Note: the PDK is modified. The flow below ran on ASAP7 with modified .lib files, in which the cells' delays, pin capacitances and power were randomly rescaled. The results are therefore not those of the original ASAP7. The other PDK files (.lef, .gds, wire RC) are unchanged.

### config.mk
export PLATFORM = asap7
export DESIGN_NAME = ex_mem_mdu
export DESIGN_NICKNAME = d
export VERILOG_FILES = /design/src/rtl/ex_mem_mdu.sv
export SDC_FILE = /design/constraint.sdc
export NUM_CORES = 2
export LEC_CHECK = 0
export BUFFER_PORTS_ARGS = -buffer_cell BUFx2_ASAP7_75t_R
export CORE_MARGIN = 1.2
export CORE_UTILIZATION = 36
export CORNER = WC
export DETAILED_ROUTE_END_ITERATION = 6
export PLACE_DENSITY = 0.62
export REMOVE_ABC_BUFFERS = 1
export SLEW_MARGIN = 10
export SYNTH_ARGS = -nofsm -noshare
export SYNTH_HDL_FRONTEND = slang
export SYNTH_SLANG_ARGS = --single-unit
export TNS_END_PERCENT = 10
export WC_NLDM_LIB_FILES = /design/modified/asap7sc7p5t_AO_RVT_SS_nldm_211120.lib /design/modified/asap7sc7p5t_INVBUF_RVT_SS_nldm_220122.lib /design/modified/asap7sc7p5t_OA_RVT_SS_nldm_211120.lib /design/modified/asap7sc7p5t_SIMPLE_RVT_SS_nldm_211120.lib /design/modified/asap7sc7p5t_SEQ_RVT_SS_nldm_220123.lib
### constraint.sdc
# times in ps, capacitances in fF
create_clock -name clk -period 2490 [get_ports clk]
set_clock_uncertainty 20 [all_clocks]
set_input_delay 249 -clock clk [delete_from_list [all_inputs] [get_ports clk]]
set_output_delay 249 -clock clk [all_outputs]
set_load 0.5 [all_outputs]
### src/rtl/ex_mem_mdu.sv
// Execute stage and EX/MEM latch with an iterative multiply/divide unit.
// HI/LO are readable with MFHI/MFLO; stall_ex holds upstream stages while MDU instructions wait for a busy unit.
module ex_mem_mdu #(
    parameter int LEN_DATA    = 32,
    parameter int NUM_BITS    = 5,
    parameter int LEN_MEM_BUS = 9,
    parameter int LEN_WB_BUS  = 2
) (
    input  logic                   clk,
    input  logic                   reset,
    input  logic [LEN_DATA-1:0]    in_pc,
    input  logic [LEN_DATA-1:0]    in_reg1,
    input  logic [LEN_DATA-1:0]    in_reg2,
    input  logic [LEN_DATA-1:0]    in_sign_extend,
    input  logic [NUM_BITS-1:0]    in_rs,
    input  logic [NUM_BITS-1:0]    in_rt,
    input  logic [NUM_BITS-1:0]    in_rd,
    input  logic [NUM_BITS-1:0]    in_shamt,
    input  logic [3:0]             alu_op,
    input  logic                   alu_src_imm,
    input  logic                   alu_src_shamt,
    input  logic                   link,
    input  logic                   reg_dst,
    input  logic [2:0]             mdu_op,
    input  logic [LEN_MEM_BUS-1:0] memory_bus,
    input  logic [LEN_WB_BUS-1:0]  writeBack_bus,
    input  logic                   ex_mem_reg_write,
    input  logic                   mem_wb_reg_write,
    input  logic [NUM_BITS-1:0]    ex_mem_rd,
    input  logic [NUM_BITS-1:0]    mem_wb_rd,
    input  logic [LEN_DATA-1:0]    in_mem_forw,
    input  logic [LEN_DATA-1:0]    in_wb_forw,
    input  logic                   flush,
    input  logic                   halt_flag_e,
    output logic                   stall_ex,
    output logic                   mdu_busy,
    output logic [LEN_DATA-1:0]    out_pc_branch,
    output logic [LEN_DATA-1:0]    out_alu,
    output logic [LEN_DATA-1:0]    out_reg2,
    output logic                   zero_flag,
    output logic [NUM_BITS-1:0]    out_write_reg,
    output logic                   out_halt_flag_e,
    output logic [LEN_MEM_BUS-1:0] memory_bus_out,
    output logic [LEN_WB_BUS-1:0]  writeBack_bus_out
);

    localparam int CNT_W = $clog2(LEN_DATA);
    localparam int SH_W  = $clog2(LEN_DATA);
    localparam logic [LEN_DATA-1:0]   ONE      = {{(LEN_DATA-1){1'b0}}, 1'b1};
    localparam logic [2*LEN_DATA-1:0] ONE2     = {{(2*LEN_DATA-1){1'b0}}, 1'b1};
    localparam logic [CNT_W-1:0]      CNT_ONE  = {{(CNT_W-1){1'b0}}, 1'b1};
    localparam logic [CNT_W-1:0]      CNT_LAST = CNT_W'(LEN_DATA - 1);

    localparam logic [3:0] ALU_ADD  = 4'd0;
    localparam logic [3:0] ALU_SUB  = 4'd1;
    localparam logic [3:0] ALU_AND  = 4'd2;
    localparam logic [3:0] ALU_OR   = 4'd3;
    localparam logic [3:0] ALU_XOR  = 4'd4;
    localparam logic [3:0] ALU_NOR  = 4'd5;
    localparam logic [3:0] ALU_SLT  = 4'd6;
    localparam logic [3:0] ALU_SLTU = 4'd7;
    localparam logic [3:0] ALU_SLL  = 4'd8;
    localparam logic [3:0] ALU_SRL  = 4'd9;
    localparam logic [3:0] ALU_SRA  = 4'd10;
    localparam logic [3:0] ALU_LUI  = 4'd11;

    localparam logic [2:0] MDU_MULT  = 3'b001;
    localparam logic [2:0] MDU_MULTU = 3'b010;
    localparam logic [2:0] MDU_DIV   = 3'b011;
    localparam logic [2:0] MDU_DIVU  = 3'b100;
    localparam logic [2:0] MDU_MFHI  = 3'b101;
    localparam logic [2:0] MDU_MFLO  = 3'b110;

    typedef enum logic {
        S_IDLE = 1'b0,
        S_BUSY = 1'b1
    } state_t;

    function automatic logic [LEN_DATA-1:0] f_neg(input logic [LEN_DATA-1:0] x);
        return ~x + ONE;
    endfunction

    function automatic logic [2*LEN_DATA-1:0] f_neg2(input logic [2*LEN_DATA-1:0] x);
        return ~x + ONE2;
    endfunction

    state_t                 r_state;
    state_t                 w_state_n;
    logic [CNT_W-1:0]       r_cnt;
    logic                   r_is_div;
    logic                   r_neg_q;
    logic                   r_neg_r;
    logic [LEN_DATA-1:0]    r_a;
    logic [LEN_DATA-1:0]    r_acc;
    logic [LEN_DATA-1:0]    r_q;
    logic [LEN_DATA-1:0]    r_hi;
    logic [LEN_DATA-1:0]    r_lo;

    logic [LEN_DATA-1:0]    w_fwd_a;
    logic [LEN_DATA-1:0]    w_fwd_b;
    logic [LEN_DATA-1:0]    w_alu_a;
    logic [LEN_DATA-1:0]    w_alu_b;
    logic [LEN_DATA-1:0]    w_alu_res;
    logic [LEN_DATA-1:0]    w_result;
    logic [NUM_BITS-1:0]    w_dst;
    logic                   w_is_arith;
    logic                   w_is_any;
    logic                   w_start;
    logic                   w_signed;
    logic                   w_op_div;
    logic                   w_sign_a;
    logic                   w_sign_b;
    logic [LEN_DATA-1:0]    w_mag_a;
    logic [LEN_DATA-1:0]    w_mag_b;
    logic [LEN_DATA:0]      w_msum;
    logic [LEN_DATA:0]      w_shift;
    logic                   w_ge;
    logic [LEN_DATA-1:0]    w_diff;
    logic [LEN_DATA-1:0]    w_acc_n;
    logic [LEN_DATA-1:0]    w_q_n;
    logic [2*LEN_DATA-1:0]  w_prod;
    logic [2*LEN_DATA-1:0]  w_prod_fix;
    logic [LEN_DATA-1:0]    w_hi_fin;
    logic [LEN_DATA-1:0]    w_lo_fin;

    // Operand forwarding: EX/MEM beats MEM/WB beats the register file
    always_comb begin
        w_fwd_a = in_reg1;
        w_fwd_b = in_reg2;
        if (ex_mem_reg_write && (ex_mem_rd != {NUM_BITS{1'b0}}) && (ex_mem_rd == in_rs)) begin
            w_fwd_a = in_mem_forw;
        end else if (mem_wb_reg_write && (mem_wb_rd != {NUM_BITS{1'b0}}) && (mem_wb_rd == in_rs)) begin
            w_fwd_a = in_wb_forw;
        end else begin
            w_fwd_a = in_reg1;
        end
        if (ex_mem_reg_write && (ex_mem_rd != {NUM_BITS{1'b0}}) && (ex_mem_rd == in_rt)) begin
            w_fwd_b = in_mem_forw;
        end else if (mem_wb_reg_write && (mem_wb_rd != {NUM_BITS{1'b0}}) && (mem_wb_rd == in_rt)) begin
            w_fwd_b = in_wb_forw;
        end else begin
            w_fwd_b = in_reg2;
        end
    end

    // ALU operand and destination selection
    always_comb begin
        w_alu_a = w_fwd_a;
        w_alu_b = w_fwd_b;
        w_dst   = in_rt;
        if (link) begin
            w_alu_a = in_pc;
            w_alu_b = ONE;
            w_dst   = {NUM_BITS{1'b1}};
        end else begin
            w_alu_a = alu_src_shamt ? {{(LEN_DATA-NUM_BITS){1'b0}}, in_shamt} : w_fwd_a;
            w_alu_b = alu_src_imm ? in_sign_extend : w_fwd_b;
            w_dst   = reg_dst ? in_rd : in_rt;
        end
    end

    // ALU; shift instructions shift B by the low bits of A
    always_comb begin
        w_alu_res = {LEN_DATA{1'b0}};
        case (alu_op)
            ALU_ADD:  w_alu_res = w_alu_a + w_alu_b;
            ALU_SUB:  w_alu_res = w_alu_a - w_alu_b;
            ALU_AND:  w_alu_res = w_alu_a & w_alu_b;
            ALU_OR:   w_alu_res = w_alu_a | w_alu_b;
            ALU_XOR:  w_alu_res = w_alu_a ^ w_alu_b;
            ALU_NOR:  w_alu_res = ~(w_alu_a | w_alu_b);
            ALU_SLT:  w_alu_res = {{(LEN_DATA-1){1'b0}}, ($signed(w_alu_a) < $signed(w_alu_b))};
            ALU_SLTU: w_alu_res = {{(LEN_DATA-1){1'b0}}, (w_alu_a < w_alu_b)};
            ALU_SLL:  w_alu_res = w_alu_b << w_alu_a[SH_W-1:0];
            ALU_SRL:  w_alu_res = w_alu_b >> w_alu_a[SH_W-1:0];
            ALU_SRA:  w_alu_res = $signed(w_alu_b) >>> w_alu_a[SH_W-1:0];
            ALU_LUI:  w_alu_res = w_alu_b << (LEN_DATA / 2);
            default:  w_alu_res = w_alu_a + w_alu_b;
        endcase
    end

    // MDU decode, start condition and operand magnitudes
    always_comb begin
        w_is_arith = (mdu_op >= MDU_MULT) && (mdu_op <= MDU_DIVU);
        w_is_any   = (mdu_op >= MDU_MULT) && (mdu_op <= MDU_MFLO);
        stall_ex   = (r_state == S_BUSY) && w_is_any;
        w_start    = (r_state == S_IDLE) && w_is_arith && !flush && !stall_ex;
        w_signed   = (mdu_op == MDU_MULT) || (mdu_op == MDU_DIV);
        w_op_div   = (mdu_op == MDU_DIV) || (mdu_op == MDU_DIVU);
        w_sign_a   = w_signed && w_fwd_a[LEN_DATA-1];
        w_sign_b   = w_signed && w_fwd_b[LEN_DATA-1];
        w_mag_a    = w_sign_a ? f_neg(w_fwd_a) : w_fwd_a;
        w_mag_b    = w_sign_b ? f_neg(w_fwd_b) : w_fwd_b;
        w_result   = w_alu_res;
        case (mdu_op)
            MDU_MFHI: w_result = r_hi;
            MDU_MFLO: w_result = r_lo;
            default:  w_result = w_alu_res;
        endcase
    end

    // One iteration step: shift-add for multiply, restoring subtract for divide
    always_comb begin
        w_msum  = {1'b0, r_acc} + (r_q[0] ? {1'b0, r_a} : {(LEN_DATA+1){1'b0}});
        w_shift = {r_acc, r_q[LEN_DATA-1]};
        w_ge    = (w_shift >= {1'b0, r_a});
        w_diff  = w_shift[LEN_DATA-1:0] - r_a;
        if (r_is_div) begin
            w_acc_n = w_ge ? w_diff : w_shift[LEN_DATA-1:0];
            w_q_n   = {r_q[LEN_DATA-2:0], w_ge};
        end else begin
            w_acc_n = w_msum[LEN_DATA:1];
            w_q_n   = {w_msum[0], r_q[LEN_DATA-1:1]};
        end
        w_prod     = {w_acc_n, w_q_n};
        w_prod_fix = r_neg_q ? f_neg2(w_prod) : w_prod;
        if (r_is_div) begin
            w_hi_fin = r_neg_r ? f_neg(w_acc_n) : w_acc_n;
            w_lo_fin = r_neg_q ? f_neg(w_q_n) : w_q_n;
        end else begin
            w_hi_fin = w_prod_fix[2*LEN_DATA-1:LEN_DATA];
            w_lo_fin = w_prod_fix[LEN_DATA-1:0];
        end
    end

    // MDU next-state logic
    always_comb begin
        w_state_n = r_state;
        case (r_state)
            S_IDLE:  w_state_n = w_start ? S_BUSY : S_IDLE;
            S_BUSY:  w_state_n = (r_cnt == {CNT_W{1'b0}}) ? S_IDLE : S_BUSY;
            default: w_state_n = S_IDLE;
        endcase
    end

    assign mdu_busy = (r_state == S_BUSY);

    // MDU state register
    always_ff @(negedge clk or negedge reset) begin
        if (!reset) begin
            r_state <= S_IDLE;
        end else begin
            r_state <= w_state_n;
        end
    end

    // MDU datapath: operand capture, iteration and HI/LO write-back
    always_ff @(negedge clk or negedge reset) begin
        if (!reset) begin
            r_cnt    <= {CNT_W{1'b0}};
            r_is_div <= 1'b0;
            r_neg_q  <= 1'b0;
            r_neg_r  <= 1'b0;
            r_a      <= {LEN_DATA{1'b0}};
            r_acc    <= {LEN_DATA{1'b0}};
            r_q      <= {LEN_DATA{1'b0}};
            r_hi     <= {LEN_DATA{1'b0}};
            r_lo     <= {LEN_DATA{1'b0}};
        end else if (w_start) begin
            r_cnt    <= CNT_LAST;
            r_is_div <= w_op_div;
            r_neg_q  <= w_sign_a ^ w_sign_b;
            r_neg_r  <= w_sign_a;
            r_acc    <= {LEN_DATA{1'b0}};
            r_a      <= w_op_div ? w_mag_b : w_mag_a;
            r_q      <= w_op_div ? w_mag_a : w_mag_b;
        end else if (r_state == S_BUSY) begin
            r_acc <= w_acc_n;
            r_q   <= w_q_n;
            if (r_cnt == {CNT_W{1'b0}}) begin
                r_hi <= w_hi_fin;
                r_lo <= w_lo_fin;
            end else begin
                r_cnt <= r_cnt - CNT_ONE;
            end
        end
    end

    // EX/MEM latch: stall inserts a control bubble and holds data, flush clears
    always_ff @(negedge clk or negedge reset) begin
        if (!reset) begin
            out_pc_branch     <= {LEN_DATA{1'b0}};
            out_alu           <= {LEN_DATA{1'b0}};
            out_reg2          <= {LEN_DATA{1'b0}};
            zero_flag         <= 1'b0;
            out_write_reg     <= {NUM_BITS{1'b0}};
            out_halt_flag_e   <= 1'b0;
            memory_bus_out    <= {LEN_MEM_BUS{1'b0}};
            writeBack_bus_out <= {LEN_WB_BUS{1'b0}};
        end else begin
            out_halt_flag_e <= halt_flag_e;
            if (stall_ex) begin
                memory_bus_out    <= {LEN_MEM_BUS{1'b0}};
                writeBack_bus_out <= {LEN_WB_BUS{1'b0}};
            end else if (flush) begin
                out_pc_branch     <= {LEN_DATA{1'b0}};
                out_alu           <= {LEN_DATA{1'b0}};
                out_reg2          <= {LEN_DATA{1'b0}};
                zero_flag         <= 1'b0;
                out_write_reg     <= {NUM_BITS{1'b0}};
                memory_bus_out    <= {LEN_MEM_BUS{1'b0}};
                writeBack_bus_out <= {LEN_WB_BUS{1'b0}};
            end else begin
                out_pc_branch     <= in_pc + in_sign_extend;
                out_alu           <= w_result;
                out_reg2          <= w_fwd_b;
                zero_flag         <= (w_alu_res == {LEN_DATA{1'b0}});
                out_write_reg     <= w_dst;
                memory_bus_out    <= memory_bus;
                writeBack_bus_out <= writeBack_bus;
            end
        end
    end

endmodule

### asap7_excerpts/config.mk
# Some lines of asap7/config.mk
# A value set with ?= is a default, which the design's own settings replace.
export DONT_USE_CELLS          = *x1p*_ASAP7* *xp*_ASAP7*
export DONT_USE_CELLS          += SDF* ICG*
export IO_PLACER_H             ?= M4
export IO_PLACER_V             ?= M5
export PLACE_DENSITY ?= 0.60
export MIN_ROUTING_LAYER       ?= M2
export MIN_CLK_ROUTING_LAYER   ?= M4
export MAX_ROUTING_LAYER       ?= M7
### asap7_excerpts/tech.lef
# Some lines of asap7/lef/asap7_tech_1x_201209.lef
LAYER M1
  TYPE ROUTING ;
  DIRECTION VERTICAL ;
  PITCH 0.036 ;
  WIDTH 0.018 ;
END M1
LAYER M2
  TYPE ROUTING ;
  DIRECTION HORIZONTAL ;
  WIDTH 0.018 ;
  PITCH 0.045 0.036 ;
END M2
LAYER M3
  TYPE ROUTING ;
  DIRECTION VERTICAL ;
  PITCH 0.036 ;
  WIDTH 0.018 ;
END M3
LAYER M4
  TYPE ROUTING ;
  DIRECTION HORIZONTAL ;
  PITCH 0.048 ;
  WIDTH 0.024 ;
END M4
LAYER M5
  TYPE ROUTING ;
  DIRECTION VERTICAL ;
  PITCH 0.048 ;
  WIDTH 0.024 ;
END M5
LAYER M6
  TYPE ROUTING ;
  DIRECTION HORIZONTAL ;
  PITCH 0.064 ;
  WIDTH 0.032 ;
END M6
LAYER M7
  TYPE ROUTING ;
  DIRECTION VERTICAL ;
  PITCH 0.064 ;
  WIDTH 0.032 ;
  TYPE ROUTING ;
  DIRECTION VERTICAL ;
END M7
# Some lines of asap7/lef/asap7sc7p5t_28_R_1x_220121a.lef
SITE asap7sc7p5t
  CLASS CORE ;
  SIZE 0.054 BY 0.270 ;
END asap7sc7p5t
### asap7_excerpts/setRC.tcl
# Some lines of asap7/setRC.tcl
# Resistance in kohm and capacitance in fF, per um of wire. Final timing uses extracted values instead.
set_layer_rc -layer M2 -resistance 4.62311E-02 -capacitance 1.84542E-01
set_layer_rc -layer M3 -resistance 3.63251E-02 -capacitance 1.53955E-01
set_layer_rc -layer M4 -resistance 2.03083E-02 -capacitance 1.89434E-01
set_layer_rc -layer M5 -resistance 1.93005E-02 -capacitance 1.71593E-01
set_layer_rc -layer M6 -resistance 1.18619E-02 -capacitance 1.76146E-01
set_layer_rc -layer M7 -resistance 1.25311E-02 -capacitance 1.47030E-01
set_wire_rc -signal -resistance 3.23151E-02 -capacitance 1.73323E-01
set_wire_rc -clock -resistance 5.13971E-02 -capacitance 1.44549E-01
### asap7_excerpts/modified/cells.lib
/* modified .lib: these are not the original PDK's values */
/* An excerpt, not the whole library; the values are the modified ones that the flow read. It holds,
   for a selection of cell families, the type with the most total area after synthesis. The tables
   are samples, cut to their first index points. All files have the units and conditions of the
   first. Everything else is left out. */
/* /design/modified/asap7sc7p5t_AO_RVT_SS_nldm_211120.lib (modified) */
library (asap7sc7p5t_AO_RVT_SS_nldm_211120) {
  delay_model : table_lookup;
  capacitive_load_unit (1,ff);
  leakage_power_unit : "1pW";
  time_unit : "1ps";
  voltage_unit : "1V";
  input_threshold_pct_fall : 50;
  input_threshold_pct_rise : 50;
  nom_voltage : 0.63;
  output_threshold_pct_fall : 50;
  output_threshold_pct_rise : 50;
  slew_lower_threshold_pct_fall : 10;
  slew_lower_threshold_pct_rise : 10;
  slew_upper_threshold_pct_fall : 90;
  slew_upper_threshold_pct_rise : 90;
  lu_table_template (delay_template_7x7_x1) {
    variable_1 : input_net_transition;
    variable_2 : total_output_net_capacitance;
  }
  power_lut_template (power_template_7x7_x1) {
    variable_1 : input_transition_time;
    variable_2 : total_output_net_capacitance;
  }
  cell (AO21x1_ASAP7_75t_R) {
    area : 0.08748;
    leakage_power () {
      value : 1850.86;
    }
    pin (Y) {
      direction : output;
      function : "(A1 * A2) + (B)";
      max_capacitance : 46.08;
      timing () {
        related_pin : "A1";
        timing_sense : positive_unate;
        timing_type : combinational;
        cell_rise (delay_template_7x7_x1) {
          index_1 ("5, 10");
          index_2 ("0.72, 1.44, 2.88");
          values ( \
            "38.758, 47.0055, 62.2005", \
            "40.7414, 48.9937, 64.1866" \
          );
        }
      }
      internal_power () {
        related_pin : "B";
        when : "(!A1 * !A2)";
        rise_power (power_template_7x7_x1) {
          index_1 ("5, 10, 20");
          index_2 ("0.72, 1.44, 2.88");
          values ( \
            "0.078439, 0.0810122, 0.0829787", \
            "0.0761669, 0.0788396, 0.080992", \
            "0.0719894, 0.0743542, 0.077032" \
          );
        }
      }
    }
    pin (A1) {
      direction : input;
      capacitance : 0.432185;
    }
    pin (A2) {
      direction : input;
      capacitance : 0.443732;
    }
    pin (B) {
      direction : input;
      capacitance : 0.444478;
    }
  }
}
/* /design/modified/asap7sc7p5t_INVBUF_RVT_SS_nldm_220122.lib (modified) */
library (asap7sc7p5t_INVBUF_RVT_SS_nldm_211120) {
  lu_table_template (delay_template_7x7_x1) {
    variable_1 : input_net_transition;
    variable_2 : total_output_net_capacitance;
  }
  cell (BUFx2_ASAP7_75t_R) {
    area : 0.0729;
    leakage_power () {
      value : 2225.36;
    }
    pin (Y) {
      direction : output;
      function : "A";
      max_capacitance : 92.16;
      timing () {
        related_pin : "A";
        timing_sense : positive_unate;
        timing_type : combinational;
        cell_rise (delay_template_7x7_x1) {
          index_1 ("5, 10");
          index_2 ("1.44, 2.88");
          values ( \
            "39.7836, 48.4188", \
            "42.8758, 51.5497" \
          );
        }
      }
    }
    pin (A) {
      direction : input;
      capacitance : 0.450785;
    }
  }
  cell (INVx1_ASAP7_75t_R) {
    area : 0.04374;
    leakage_power () {
      value : 650.585;
    }
    pin (Y) {
      direction : output;
      function : "!A";
      max_capacitance : 46.08;
      timing () {
        related_pin : "A";
        timing_sense : negative_unate;
        timing_type : combinational;
        cell_rise (delay_template_7x7_x1) {
          index_1 ("5, 10");
          index_2 ("0.72, 1.44");
          values ( \
            "10.0354, 14.7695", \
            "11.8226, 16.5894" \
          );
        }
      }
    }
    pin (A) {
      direction : input;
      capacitance : 0.671369;
    }
  }
}
/* /design/modified/asap7sc7p5t_OA_RVT_SS_nldm_211120.lib (modified) */
library (asap7sc7p5t_OA_RVT_SS_nldm_211120) {
  lu_table_template (delay_template_7x7_x1) {
    variable_1 : input_net_transition;
    variable_2 : total_output_net_capacitance;
  }
  cell (OA21x2_ASAP7_75t_R) {
    area : 0.10206;
    leakage_power () {
      value : 2296.03;
    }
    pin (Y) {
      direction : output;
      function : "(A1 * B) + (A2 * B)";
      max_capacitance : 92.16;
      timing () {
        related_pin : "A1";
        timing_sense : positive_unate;
        timing_type : combinational;
        cell_rise (delay_template_7x7_x1) {
          index_1 ("5, 10, 20");
          index_2 ("1.44, 2.88, 5.76");
          values ( \
            "40.4644, 48.2393, 61.8096", \
            "42.5161, 50.3017, 63.8765", \
            "47.1421, 54.8907, 68.4757" \
          );
        }
      }
    }
    pin (A1) {
      direction : input;
      capacitance : 0.538655;
    }
    pin (A2) {
      direction : input;
      capacitance : 0.57007;
    }
    pin (B) {
      direction : input;
      capacitance : 0.558188;
    }
  }
}
/* /design/modified/asap7sc7p5t_SIMPLE_RVT_SS_nldm_211120.lib (modified) */
library (asap7sc7p5t_SIMPLE_RVT_SS_nldm_211120) {
  lu_table_template (delay_template_7x7_x1) {
    variable_1 : input_net_transition;
    variable_2 : total_output_net_capacitance;
  }
  power_lut_template (power_template_7x7_x1) {
    variable_1 : input_transition_time;
    variable_2 : total_output_net_capacitance;
  }
  cell (AND2x2_ASAP7_75t_R) {
    area : 0.08748;
    leakage_power () {
      value : 3636.12;
    }
    pin (Y) {
      direction : output;
      function : "(A * B)";
      max_capacitance : 92.16;
      timing () {
        related_pin : "A";
        timing_sense : positive_unate;
        timing_type : combinational;
        cell_rise (delay_template_7x7_x1) {
          index_1 ("5, 10");
          index_2 ("1.44, 2.88");
          values ( \
            "34.8479, 41.8353", \
            "36.6039, 43.5879" \
          );
        }
      }
    }
    pin (A) {
      direction : input;
      capacitance : 0.438546;
    }
    pin (B) {
      direction : input;
      capacitance : 0.48058;
    }
  }
  cell (MAJx2_ASAP7_75t_R) {
    area : 0.13122;
    leakage_power () {
      value : 3121.15;
    }
    pin (Y) {
      direction : output;
      function : "(A * B) + (A * C) + (B * C)";
      max_capacitance : 92.16;
      timing () {
        related_pin : "A";
        timing_sense : positive_unate;
        timing_type : combinational;
        cell_rise (delay_template_7x7_x1) {
          index_1 ("5, 10");
          index_2 ("1.44, 2.88");
          values ( \
            "48.8334, 57.9032", \
            "51.1825, 60.2271" \
          );
        }
      }
    }
    pin (A) {
      direction : input;
      capacitance : 0.544762;
    }
    pin (B) {
      direction : input;
      capacitance : 1.02531;
    }
    pin (C) {
      direction : input;
      capacitance : 0.864969;
    }
  }
  cell (NAND2x1_ASAP7_75t_R) {
    area : 0.08748;
    leakage_power () {
      value : 1111.69;
    }
    pin (Y) {
      direction : output;
      function : "(!A) + (!B)";
      max_capacitance : 46.08;
      timing () {
        related_pin : "A";
        timing_sense : negative_unate;
        timing_type : combinational;
        cell_rise (delay_template_7x7_x1) {
          index_1 ("5, 10");
          index_2 ("0.72, 1.44, 2.88");
          values ( \
            "28.2299, 37.1812, 54.7067", \
            "31.3307, 40.3589, 57.9571" \
          );
        }
      }
    }
    pin (A) {
      direction : input;
      capacitance : 0.786164;
    }
    pin (B) {
      direction : input;
      capacitance : 0.785777;
    }
  }
  cell (NOR2x1_ASAP7_75t_R) {
    area : 0.08748;
    leakage_power () {
      value : 1758.29;
    }
    pin (Y) {
      direction : output;
      function : "(!A * !B)";
      max_capacitance : 46.08;
      timing () {
        related_pin : "A";
        timing_sense : negative_unate;
        timing_type : combinational;
        cell_rise (delay_template_7x7_x1) {
          index_1 ("5, 10");
          index_2 ("0.72, 1.44");
          values ( \
            "16.4547, 21.9419", \
            "18.3806, 23.9085" \
          );
        }
      }
    }
    pin (A) {
      direction : input;
      capacitance : 0.959009;
    }
    pin (B) {
      direction : input;
      capacitance : 0.974767;
    }
  }
  cell (OR3x1_ASAP7_75t_R) {
    area : 0.08748;
    leakage_power () {
      value : 1177.71;
    }
    pin (Y) {
      direction : output;
      function : "(A) + (B) + (C)";
      max_capacitance : 46.08;
      timing () {
        related_pin : "A";
        timing_sense : positive_unate;
        timing_type : combinational;
        cell_rise (delay_template_7x7_x1) {
          index_1 ("5, 10, 20");
          index_2 ("0.72, 1.44");
          values ( \
            "26.1811, 32.8137", \
            "28.5546, 35.2198", \
            "33.2879, 39.9178" \
          );
        }
      }
    }
    pin (A) {
      direction : input;
      capacitance : 0.58213;
    }
    pin (B) {
      direction : input;
      capacitance : 0.541557;
    }
    pin (C) {
      direction : input;
      capacitance : 0.542109;
    }
  }
  cell (TIEHIx1_ASAP7_75t_R) {
    area : 0.04374;
    leakage_power () {
      value : 1.36551;
    }
    pin (H) {
      direction : output;
      function : "1";
    }
  }
  cell (XNOR2x2_ASAP7_75t_R) {
    area : 0.16038;
    leakage_power () {
      value : 3312.76;
    }
    pin (Y) {
      direction : output;
      function : "(A * B) + (!A * !B)";
      max_capacitance : 92.16;
      timing () {
        related_pin : "A";
        timing_sense : positive_unate;
        timing_type : combinational;
        when : "B";
        cell_rise (delay_template_7x7_x1) {
          index_1 ("5, 10, 20");
          index_2 ("1.44, 2.88");
          values ( \
            "48.3389, 57.2598", \
            "50.3449, 59.2691", \
            "54.2988, 63.2066" \
          );
        }
      }
      internal_power () {
        related_pin : "B";
        when : "!A";
        rise_power (power_template_7x7_x1) {
          index_1 ("5, 10");
          index_2 ("1.44, 2.88, 5.76");
          values ( \
            "0.330202, 0.334913, 0.339473", \
            "0.32718, 0.331792, 0.33637" \
          );
        }
      }
    }
    pin (A) {
      direction : input;
      capacitance : 0.766862;
    }
    pin (B) {
      direction : input;
      capacitance : 0.729972;
    }
  }
}
/* /design/modified/asap7sc7p5t_SEQ_RVT_SS_nldm_220123.lib (modified) */
library (asap7sc7p5t_SEQ_RVT_SS_nldm_220123) {
  lu_table_template (delay_template_7x7) {
    variable_1 : input_net_transition;
    variable_2 : total_output_net_capacitance;
  }
  power_lut_template (passive_power_template_7x1) {
    variable_1 : input_transition_time;
  }
  cell (DFFASRHQNx1_ASAP7_75t_R) {
    area : 0.37908;
    leakage_power () {
      value : 3844.21;
    }
    pin (QN) {
      direction : output;
      function : "IQN";
      max_capacitance : 46.08;
      timing () {
        related_pin : "CLK";
        timing_sense : non_unate;
        timing_type : rising_edge;
        cell_rise (delay_template_7x7) {
          index_1 ("5, 10, 20");
          index_2 ("0.72, 1.44, 2.88");
          values ( \
            "76.1652, 84.3773, 97.9946", \
            "78.0256, 86.2526, 99.866", \
            "81.7811, 90.0159, 103.631" \
          );
        }
      }
    }
    pin (CLK) {
      direction : input;
      capacitance : 0.451341;
      internal_power () {
        when : "(!D * !RESETN * !SETN * !QN)";
        rise_power (passive_power_template_7x1) {
          index_1 ("5, 10");
          values ( \
            "0.193164, 0.191733" \
          );
        }
      }
    }
    pin (D) {
      direction : input;
      capacitance : 0.548923;
    }
    pin (RESETN) {
      direction : input;
      capacitance : 0.732186;
    }
    pin (SETN) {
      direction : input;
      capacitance : 1.06747;
    }
    ff (IQN,IQNN) {
      clear : "!SETN";
      clocked_on : "CLK";
      next_state : "!D";
      preset : "!RESETN";
    }
  }
}
The following results are with the modified .lib, not the original.
## After elaboration in Yosys (flattened, before gate mapping)

Index checks and enable logic that the tools add are counted.

- Bits in registers: 283
- Input port bits: 250
- Output and inout bits: 116
- Word-level logic and storage cells: 140

- $add $sub $neg: 11
- $lt $le $gt $ge: 6
- Eq/ne operators: 21
- Shift operators: 3
- Multiplexer cells: 44
- Bitwise logic cells: 12
- Reduce and logical (&&, ||, !) cells: 25

Operator list:

| operator | count |
|---|---|
| $mux W32 | 27 |
| $pmux W32 S11 | 1 |
| $not A32 Y32 | 5 |
| $add A32 B1 Y32 const B | 4 |
| $add A32 B32 Y32 | 2 |
| $add A64 B1 Y64 const B | 1 |
| $lt A32 B32 Y1 | 2 |
| $mux W64 | 1 |
| $not A64 Y64 | 1 |
| $pmux W32 S2 | 1 |
| $sub A32 B32 Y32 | 2 |
| $add A32 B32 Y33 | 1 |
| $ge A33 B32 Y1 | 1 |
| $and A32 B32 Y32 | 1 |
| $logic_not A32 Y1 | 1 |
| $or A32 B32 Y32 | 1 |
| $shl A32 B5 Y32 | 1 |
| $shr A32 B5 Y32 | 1 |
| $sshr A32 B5 Y32 | 1 |
| $xor A32 B32 Y32 | 1 |
| $mux W5 | 6 |
| $eq A5 B5 Y1 | 4 |
| $mux W9 | 2 |
| $eq A4 B3 Y1 const B | 4 |
| other kinds (23) | 50 |

## Logic depth before layout (Yosys ltp)

- Depth in word-level cells: 12
- Mapped depth: 27
- Gate-level depth less buffers: 23

## Use of the excerpt's cells after synthesis

Instances and area:

| cell type | count | area (um^2) |
|---|---|---|
| DFFASRHQNx1 | 283 | 107.280 |
| XNOR2x2 | 275 | 44.104 |
| AO21x1 | 436 | 38.141 |
| OA21x2 | 371 | 37.864 |
| BUFx2 | 461 | 33.607 |
| AND2x2 | 329 | 28.781 |
| NAND2x1 | 242 | 21.170 |
| OR3x1 | 239 | 20.908 |
| MAJx2 | 127 | 16.665 |
| NOR2x1 | 184 | 16.096 |
| INVx1 | 303 | 13.253 |
| TIEHIx1 | 1 | 0.044 |
| other types (37) | 1953 | 257.497 |
| total | 5204 | 635.411 |

The following results are with the modified .lib, not the original.
==> reports/metrics.cfg <==
[pwr]
seq_power_share_pct = 17.5
p_clk_share_pct = 11.5
p_leak_nw = 10440
switchingPower_uw = 611.3
switching_share_pct = 48.55
intPower_uw = 637.4
p_comb_share_pct = 71.0
power_density_mw_per_mm2 = 1594
ir_worst_vdd_mv = 1.201

[detailed_routing]
avgViaCountPerCell = 8.826
wl_m4_um = 4966
drt_pass1_iterations = 6
vias = 63603
wl_per_cell_um = 3.551
wirelength_um = 25590
dr_wl_m3_um = 11020
drtIter0Drc = 1575
m2_length_um = 8593
ant_nets = 0
drc = 0

[clock_network]
worstSkewPairLatency_ps = 288
clock_sink_count = 283
cts_hold_buf = 0
cts_tree = done
h-tree-depth = 1
cts.clk_slew.worst_paths_ps = 20
clock_path_buffers = 3
cts_root_buf = BUFx8
cts_made_buffers = 26

[synthesis]
ys_warn_count = 1
synth_area_leader_cell = DFFASRHQNx1
yosysUniqueCellTypes = 49
syn_area_um2 = 635.4
syn_area_per_cell_um2 = 0.1221
ys_ff_latch = 283
async_flop_share_pct = 100.0
ys.flop_type = DFFASRHQNx1
synth.area.top_cells = DFFASRHQNx1 (17%), XNOR2x2 (6.9%), AO21x1 (6.0%)
synth.top_cell.area_share_pct = 16.88
ys_seq_area_share_pct = 16.88
synthesis.instances = 5204

[final_layout]
instances_no_fill = 7206
final_core_util_pct = 45.00
fin_nets = 7058
final_cell_mix = BUFx3 (941), INVx1 (582), AO21x1 (427)
multi_input_area_um2 = 481.2
final_common_cell = BUFx3
area_delta_synth_final_pct = 24.36
regArea_um2 = 107.3
diodes = 0
fillers = 8889
drive_above_1_share_pct = 50.31

[placement]
place_hpwl_um = 21050
place.gp.congestion = 0.7029
io_buffers = 365
dp_slack_ps = -746.2
dpl.cell_count = 6820

[timing]
whs_ps = 71.85
layout_setup_ws_ps = -453.7
final_max_slew_viol_count = 0
setup_violations = 79
relSlewSlack_pct = 17.25
worst_pin_slew_ps = 264.8
hold_viol_final = 0
rsz0062_at_grt = yes

[die]
fp.dieW_um = 44.41
num_rows = 155
fp.coreArea_mm2 = 0.001756
die_height_um = 44.41
ios = 366
dieArea_mm2 = 0.001972
initial_utilization_pct = 36.19

[critical_path]
slowest_stage = OR5x1
path_max_fanout = 7
cp_num_buf_inv = 5
crit_required_ps = 1455
end_kind = register
cp.arrival_ps = 1909
worstSetupStartpointType = primary input
crit_top_cell = OA21x2
crit_path_max_incr_delay_ps = 132
crit_family = compound AO/OA/AOI/OAI gates
critical_path_class = primary input to register

[outcome]
outcome = finished with violations
violations = setup timing

[global_routing]
groute.layer.m2.usage_pct = 34.34
grt_pass1_vias = 53362
grt_max_degree = 69
grt-ovfl-total = 0
use_m4_pct = 8.491
grt_util_all_layers_pct = 14.79
grt.busiest_layer = M2
grt_use_m3_pct = 26.78
grt_pass1_wl_um = 35140

[flow_run]
cap_violations = 0

[hold_path]
hold_path.class = register to register

[area by class of cell]
| type | count | area share, % |
|---|---|---|
| flip-flops and latches | 283 | 13.58 |
| clock buffers | 30 | 1.207 |
| clock inverters | 299 | 1.895 |
| multi-input cells | 4128 | 60.90 |
| well taps | 388 | 1.432 |
| inverters | 303 | 1.703 |
| tie cells | 283 | 1.566 |
| repair buffers | 1492 | 17.73 |
[stage by stage]
step | TNS (ps) | instance area [µm²] | power (mW)
2_1_floorplan | -105702 | 611.3 | 0.9135
3_3_place_gp | -50534 | 750.7 | 1.104
3_5_place_dp | -51448 | 750.7 | 1.111
4_1_cts | -18202 | 784.5 | 1.241
5_1_grt | -19854 | 790.2 | 1.302
6_report | -19309 | 790.2 | 1.259
[synth_stat cells (7+ instances only)]
cell,instances
OR3x1,239
OR5x1,16
FAx1,8
AOI211x1,34
AND3x1,306
BUFx2,461
AO222x2,14
NOR2x1,184
AO31x2,87
NAND2x1,242
OA33x2,13
XOR2x2,114
AND2x2,329
AO33x2,13
OA222x2,17
BUFx3,19
OA211x2,138
AOI21x1,92
OAI21x1,164
AO211x2,15
AOI221x1,16
OA31x2,113
OR2x2,178
INVx1,303
OAI22x1,52
OR4x1,28
XNOR2x2,275
NOR3x1,18
AOI22x1,20
AO21x1,436
OA221x2,7
OA22x2,21
OA21x2,371
AO32x1,64
MAJx2,127
DFFASRHQNx1,283
AO22x1,114
NAND3x1,19
AND5x1,37
AO221x1,130
AND4x1,72
[kinds of logic (layout without fill, tap and decap cells)]
family,Yosys count,in the layout,synth area share [%]
compound gates,1932,1932,38.65
xor+xnor,390,390,9.846
fa+ha+maj,135,135,2.880
buf+inv,793,2124,7.829
flops,283,283,16.88
other cells,1,283,0.006884
simple gates,1670,1671,23.91
[worst register-to-register path, stage by stage (launching register included)]
cell and delay (ps):
DFFASRHQNx1 138, OR3x1 97, FAx1 142, FAx1 165
OR2x2 94, MAJx2 72, OAI22x1 47, AO21x1 87
AO21x1 84, AO32x1 122, AO21x1 104, XNOR2x2 104
AO221x1 127, OA211x2 137, AND5x1 65, AO21x1 53
AO32x1 80, XOR2x2 89, AO21x1 53
[routing by layer]
layer / vias up / share of wire, %
M2: 34470 / 34
M6: 4 / 0.23
M5: 40 / 3.7
M1: 21924 / -
M4: 755 / 19
M3: 6410 / 43
M7: - / 0.023
[path summary, 6_finish.rpt]
path	start	end	slack, ps	cells after the start
max in group asynchronous	reset	out_halt_flag_e	821	3
min in group asynchronous	reset	r_a[12]	1237	1
max	mem_wb_rd[4]	out_alu[0]	-454	26
min reg2reg	out_alu[14]	out_alu[14]	72	1
min	out_alu[14]	out_alu[14]	72	1
max reg2reg	r_acc[0]	r_hi[25]	559	18
[power groups by stage]
stage / Combinational, mW / Clock [mW] / Sequential, mW
floorplan: 0.675 / 0.0204 / 0.219
global placement: 0.863 / 0.0204 / 0.221
detailed placement: 0.869 / 0.0204 / 0.221
CTS: 0.876 / 0.145 / 0.220
global route: 0.923 / 0.155 / 0.224
finish: 0.894 / 0.145 / 0.221
[timing repair]
action	CTS	global route
setup buffers	25	22
pin swaps	93	82
gates cloned	11	2
endpoints found under the setup margin	96	86
resized for setup	129	88
Power figures use the tool's default switching activity.
